`config.mk`:
```
export PLATFORM = asap7
export DESIGN_NAME = prbs_err_counter
export DESIGN_NICKNAME = d
export VERILOG_FILES = /design/src/rtl/prbs_checker_err_counter.sv
export SDC_FILE = /design/constraint.sdc
export NUM_CORES = 1
export LEC_CHECK = 0
export BUFFER_PORTS_ARGS = -buffer_cell BUFx2_ASAP7_75t_R
export CORE_ASPECT_RATIO = 0.9
export CORE_MARGIN = 1
export CORE_UTILIZATION = 35
export CORNER = WC
export DETAILED_ROUTE_END_ITERATION = 7
export PLACE_DENSITY_LB_ADDON = 0.25
export SLEW_MARGIN = 0
export SYNTH_ARGS = -nofsm -noshare
export SYNTH_HDL_FRONTEND = slang
export SYNTH_SLANG_ARGS = --single-unit
```
`constraint.sdc`:
```
# times in ps, capacitances in fF
create_clock -name clk -period 1631 [get_ports clk]
set_clock_uncertainty 15 [all_clocks]
set_input_delay 407.75 -clock clk [delete_from_list [all_inputs] [get_ports clk]]
set_output_delay 407.75 -clock clk [all_outputs]
set_load 1 [all_outputs]
```
`src/rtl/prbs_checker_err_counter.sv`:
```
`default_nettype none
// +----------------------------------------------------------------------------+
// | prbs_err_counter: saturating accumulator with clear and enable             |
// | Rev 1.1                                                                    |
// +----------------------------------------------------------------------------+
module prbs_err_counter #(
  parameter int IN_WIDTH  = 4,
  parameter int CNT_WIDTH = 32
) (
  input  logic                 clk,
  input  logic                 rst,
  input  logic                 clear_i,
  input  logic                 en_i,
  input  logic [IN_WIDTH-1:0]  inc_i,
  output logic [CNT_WIDTH-1:0] cnt_o
);
  localparam int SUM_W = ((CNT_WIDTH > IN_WIDTH) ? CNT_WIDTH : IN_WIDTH) + 1;

  logic [CNT_WIDTH-1:0] cnt_q, cnt_d;
  logic [SUM_W-1:0]     sum;
  logic [SUM_W-1:0]     max_ext;

  always_comb begin
    sum     = SUM_W'(cnt_q) + SUM_W'(inc_i);
    max_ext = SUM_W'({CNT_WIDTH{1'b1}});
    cnt_d   = cnt_q;
    if (clear_i) begin
      cnt_d = '0;
    end else if (en_i) begin
      // Clamp rather than wrap when the add would pass all-ones.
      cnt_d = (sum > max_ext) ? {CNT_WIDTH{1'b1}} : sum[CNT_WIDTH-1:0];
    end
  end

  always_ff @(posedge clk) begin
    if (rst) cnt_q <= '0;
    else     cnt_q <= cnt_d;
  end

  assign cnt_o = cnt_q;
endmodule
`default_nettype wire

```
# After elaboration in Yosys (flattened, before gate mapping)
# Cells that the tools add are included.
totals:
  reg_bits: 32
  out_inout_bits: 32
  word_cells: 5
classes:
  add_sub_neg: 1
  order_cmp: 1
  muxes: 1
  reduce_logical: 1
op_table:
  columns: ["op", "count"]
  rows:
  - ["32-bit by 4-bit adder with 33-bit output", 1]
  - ["33-bit by 32-bit greater-than comparator with 1-bit output, second input constant", 1]
  - ["32-bit 2-to-1 mux", 1]
  - ["2-bit OR reduction", 1]

# Logic depth before layout (Yosys ltp)
logic_depth:
  ltp_word: 3
  depth_mapped: 11

# Worst setup path after synthesis
# OpenSTA, ideal clock, no wires.
synth_timing:
  path_type: "input to register"
  from: "input port inc_i[0]"
  to: "register cnt_q[23], in the netlist cnt_o[23]"
  arrival_ps: 831.4
  setup_slack_ps: 776.4
  path_stages: 10
  path_buffers: 2
  cell_sequence: "NAND2x1 FAx1 OR2x2 AO221x1 AND2x2 AND3x1 BUFx3 OR4x2 OA211x2 BUFx3"
synth_between:
  elab_chain_cells: 3
synth_lines:
  columns: ["element", "line_no", "source"]
  rows:
  - ["start, declared", "14", "input logic [IN_WIDTH-1:0] inc_i,"]
  - ["32-bit by 4-bit adder with 33-bit output (*)", "24", "sum = SUM_W'(cnt_q) + SUM_W'(inc_i);"]
  - ["33-bit by 32-bit greater-than comparator with 1-bit output", "31", "cnt_d = (sum > max_ext) ? {CNT_WIDTH{1'b1}} : sum[CNT_WIDTH-1:0];"]
  - ["32-bit 2-to-1 mux (*)", "31", null]
  - ["end signal, assigned", "37", "else cnt_q <= cnt_d;"]
  - ["end, declared", "19", "logic [CNT_WIDTH-1:0] cnt_q, cnt_d;"]
# Every way passes the cells marked *; elsewhere a longest branch is shown, timed or not.
# A chain may end at the register's enable or synchronous reset.

# Worst setup path in the final report
layout_timing:
  from: "input port inc_i[1]"
  to: "register cnt_q[21], in the netlist cnt_o[21]"
# Same word-level chain as after synthesis.

==> summary.txt <==
GRT
  – First-pass GRT wire length: 904 um
  – Vias in the first global route: 1966
  – Pin count of the biggest net entering global routing: 29
  – GR Overflow Total: 0
  – Total track usage: 5.64%

Timing
  – Worst-margin pin slew: 228 ps
  – Setup violations, final: 0
  – Post-route clock period utilization: 52.3%
  – Fmax: 1170 MHz
  – Fin. Hold Viols: 0
  – Setup repair after global routing missed its margin: false
  – Final WS setup: 778 ps
  – Setup TNS: 0 ps
  – Minimum clock period: 853 ps
  – Slew Viols, Final: 0
  – Relative slew slack: 28.7%

Yosys
  – FF+latch count, synth: 32
  – Post-Syn Nets: 241
  – Top FF cell, synth: DFFHQNx1
  – Register area share after synthesis: 32.5%
  – Largest family of logic cells by synthesized area: simple AND/OR/NAND/NOR gates
  – Adder-cell share of the synthesized area: 1.62%
  – Syn avg cell area: 0.124 um^2
  – Post-synth ARST share: 0%
  – Yosys cell types: 32
  – Simple-gate share of the synthesized area: 27.7%
  – Complex-gate fraction of the synthesized area: 18.8%
  – Post-Syn Area: 28.7 um^2
  – Xor and xnor fraction of the mapped netlist area: 8.93%
  – Ys Warns: 1
  – Syn Inst Count: 232

Place
  – GP Congestion: 0.522
  – Port Buffers: 39
  – # placed instances: 318
  – Place WS: 692 ps
  – HPWL after DPL: 421 um

Route
  – WL/cell: 1.71 um
  – Remaining DRCs: 0
  – Wl on M2: 243 um
  – Initial DRC count: 31
  – Top layer in use: M5
  – Vias: 2112
  – DR pass1 iterations: 4
  – Antenna-violating nets left: 0
  – WL M3: 251 um
  – WL M4: 45 um
  – Vias per cell: 6.48
  – Final WL: 556 um

Pwr
  – Power Density: 1010 nW/um^2
  – Comb power frac: 9.0%
  – Switching power share of the total: 23.9%
  – Sequential group share of total power: 55.9%
  – NetSw: 7.89 uW
  – Worst vdd ir: 0.296 mV
  – Clk pwr share: 35.1%
  – Leakage: 0.438 uW
  – Internal Pwr Total: 24.7 uW

Job
  – Maxcap violations: 0

Clock network
  – Clock Path Buffers: 2
  – CTS buffer count: 5
  – Root Buffer: BUFx2
  – PostCTS Resize Cnt: 0
  – CTS sink cnt: 32
  – CTS clock-pin slew for the worst setup and hold paths: 52 ps
  – TritonCTS clock tree: done
  – Hold buffer count at CTS: 0
  – H-tree depth: 2
  – Later-pin clock latency in the skew report: 78 ps
  – Post-CTS Setup Bufs: 0

Critical path
  – CP required: 1672 ps
  – RR Startpoint: cnt_o[0]$_SDFFE_PP0P_
  – Crit Path Category: in2reg
  – CP max FO: 22
  – Arrival time worst endpoint: 894 ps
  – CP endpoint kind: flip-flop
  – Reg-to-reg slack, setup: 1008 ps
  – Reg-to-reg endpoint: cnt_o[21]$_SDFFE_PP0P_
  – Setup crit start kind: primary input
  – R2R depth: 9

Cells and area
  – Fillers: 420
  – Sequential standard cell area: 9.33 um^2
  – Antenna diodes: 0
  – Share of cells above drive strength 1: 44.7%
  – Most frequent cells in the layout: BUFx2 (46), INVx1 (34), DFFHQNx1 (32)
  – Commonest non-fill, non-tap cell in the layout: BUFx2
  – Number of flip-flops under the largest register name: 32
  – Nets: 272
  – Layout area overhead: 14.0%
  – Finished Layout Cells: 326
  – Multi-input gate area: 16.4 um^2

Hold path
  – HP Class: reg2reg
  – Hold path depth: 1
  – WHS Endpoint: cnt_o[31]$_SDFFE_PP0P_
  – Hold_sp: cnt_o[31]$_SDFFE_PP0P_

Floorplanning
  – Die Wd: 11.5 um
  – Placement Rows: 31
  – Core area: 79.5 um^2
  – Die area: 122 um^2
  – Initial Util: 36.1%
  – Die height: 10.6 um
  – I/O pins: 40

Outcome
  – Run status: complete, no violations
worst max path at each step:
stage,from,to,slack (ps),cells past startpoint
CTS,inc_i[1],cnt_o[25]$_SDFFE_PP0P_,779,9
finish,inc_i[1],cnt_o[21]$_SDFFE_PP0P_,778,9
global route,inc_i[1],cnt_o[25]$_SDFFE_PP0P_,762,9
floorplan,inc_i[0],cnt_o[23]$_SDFFE_PP0P_,776,10
global placement,inc_i[1],cnt_o[25]$_SDFFE_PP0P_,697,9
detailed placement,inc_i[1],cnt_o[25]$_SDFFE_PP0P_,692,9
logic make-up (layout without fill, tap and decap cells):
family | after synthesis | in the layout
flops | 32 | 32
simple gates | 82 | 82
xor+xnor | 16 | 16
buf+inv | 52 | 84
compound gates | 47 | 47
fa+ha+maj | 3 | 3
Yosys cell counts, types with 5 or more instances:
| master | count | area, um^2 |
|---|---|---|
| INVx1 | 34 | 1.49 |
| DFFHQNx1 | 32 | 9.33 |
| OA21x2 | 18 | 1.84 |
| OR3x1 | 18 | 1.57 |
| XNOR2x2 | 14 | 2.25 |
| OA211x2 | 13 | 1.52 |
| AND3x1 | 11 | 0.962 |
| BUFx2 | 11 | 0.802 |
| OR4x1 | 11 | 1.12 |
| OR2x2 | 8 | 0.700 |
| NOR2x1 | 7 | 0.612 |
| AND2x2 | 6 | 0.525 |
| NAND2x1 | 6 | 0.525 |
| AO21x1 | 5 | 0.437 |
| OR5x1 | 5 | 0.583 |
worst max-delay path: stages:
cell and delay (ps):
BUFx2 25, INVx1 19, FAx1 52, OR2x2 49, AO221x1 52, AND2x2 46, AND3x1 133, OR5x1 68
OA211x2 39
power groups by stage:
stage	clock, uW	sequential [uW]	combinational, uW
floorplan	0	19.2	2.38
global placement	0	19.2	2.96
detailed placement	0	19.2	2.98
CTS	11.7	18.4	2.98
global route	12.3	18.4	3.10
finish	11.6	18.4	2.96
layer usage:
layer | up-vias | track usage (%)
M7 | - | 0
M6 | 0 | 0
M5 | 0 | 1.62
M4 | 24 | 2.50
M3 | 90 | 10.6
M2 | 1141 | 12.8
M1 | 857 | -
per-stage QoR:
stage	cell area (um^2)	total power [uW]	hold slack, ps	util (%)
5_1_grt	32.7	33.8	74.4	41.2
3_3_place_gp	32.0	22.2	70.0	40.3
4_1_cts	32.7	33.2	71.2	41.2
2_1_floorplan	28.7	21.6	65.4	-
6_report	32.7	33.0	69.6	41.2
3_5_place_dp	32.0	22.2	71.5	40.3
area by class of cell:
cell class                 count  area share [%]
inverter                      36            4.90
multi-input combinational    148            50.0
tap                           62            5.52
sequential                    32            28.5
timing repair buffer          40            8.90
clock inverter                 1           0.223
clock buffer                   7            1.96
No activity file was read; power rests on OpenSTA's default activity.
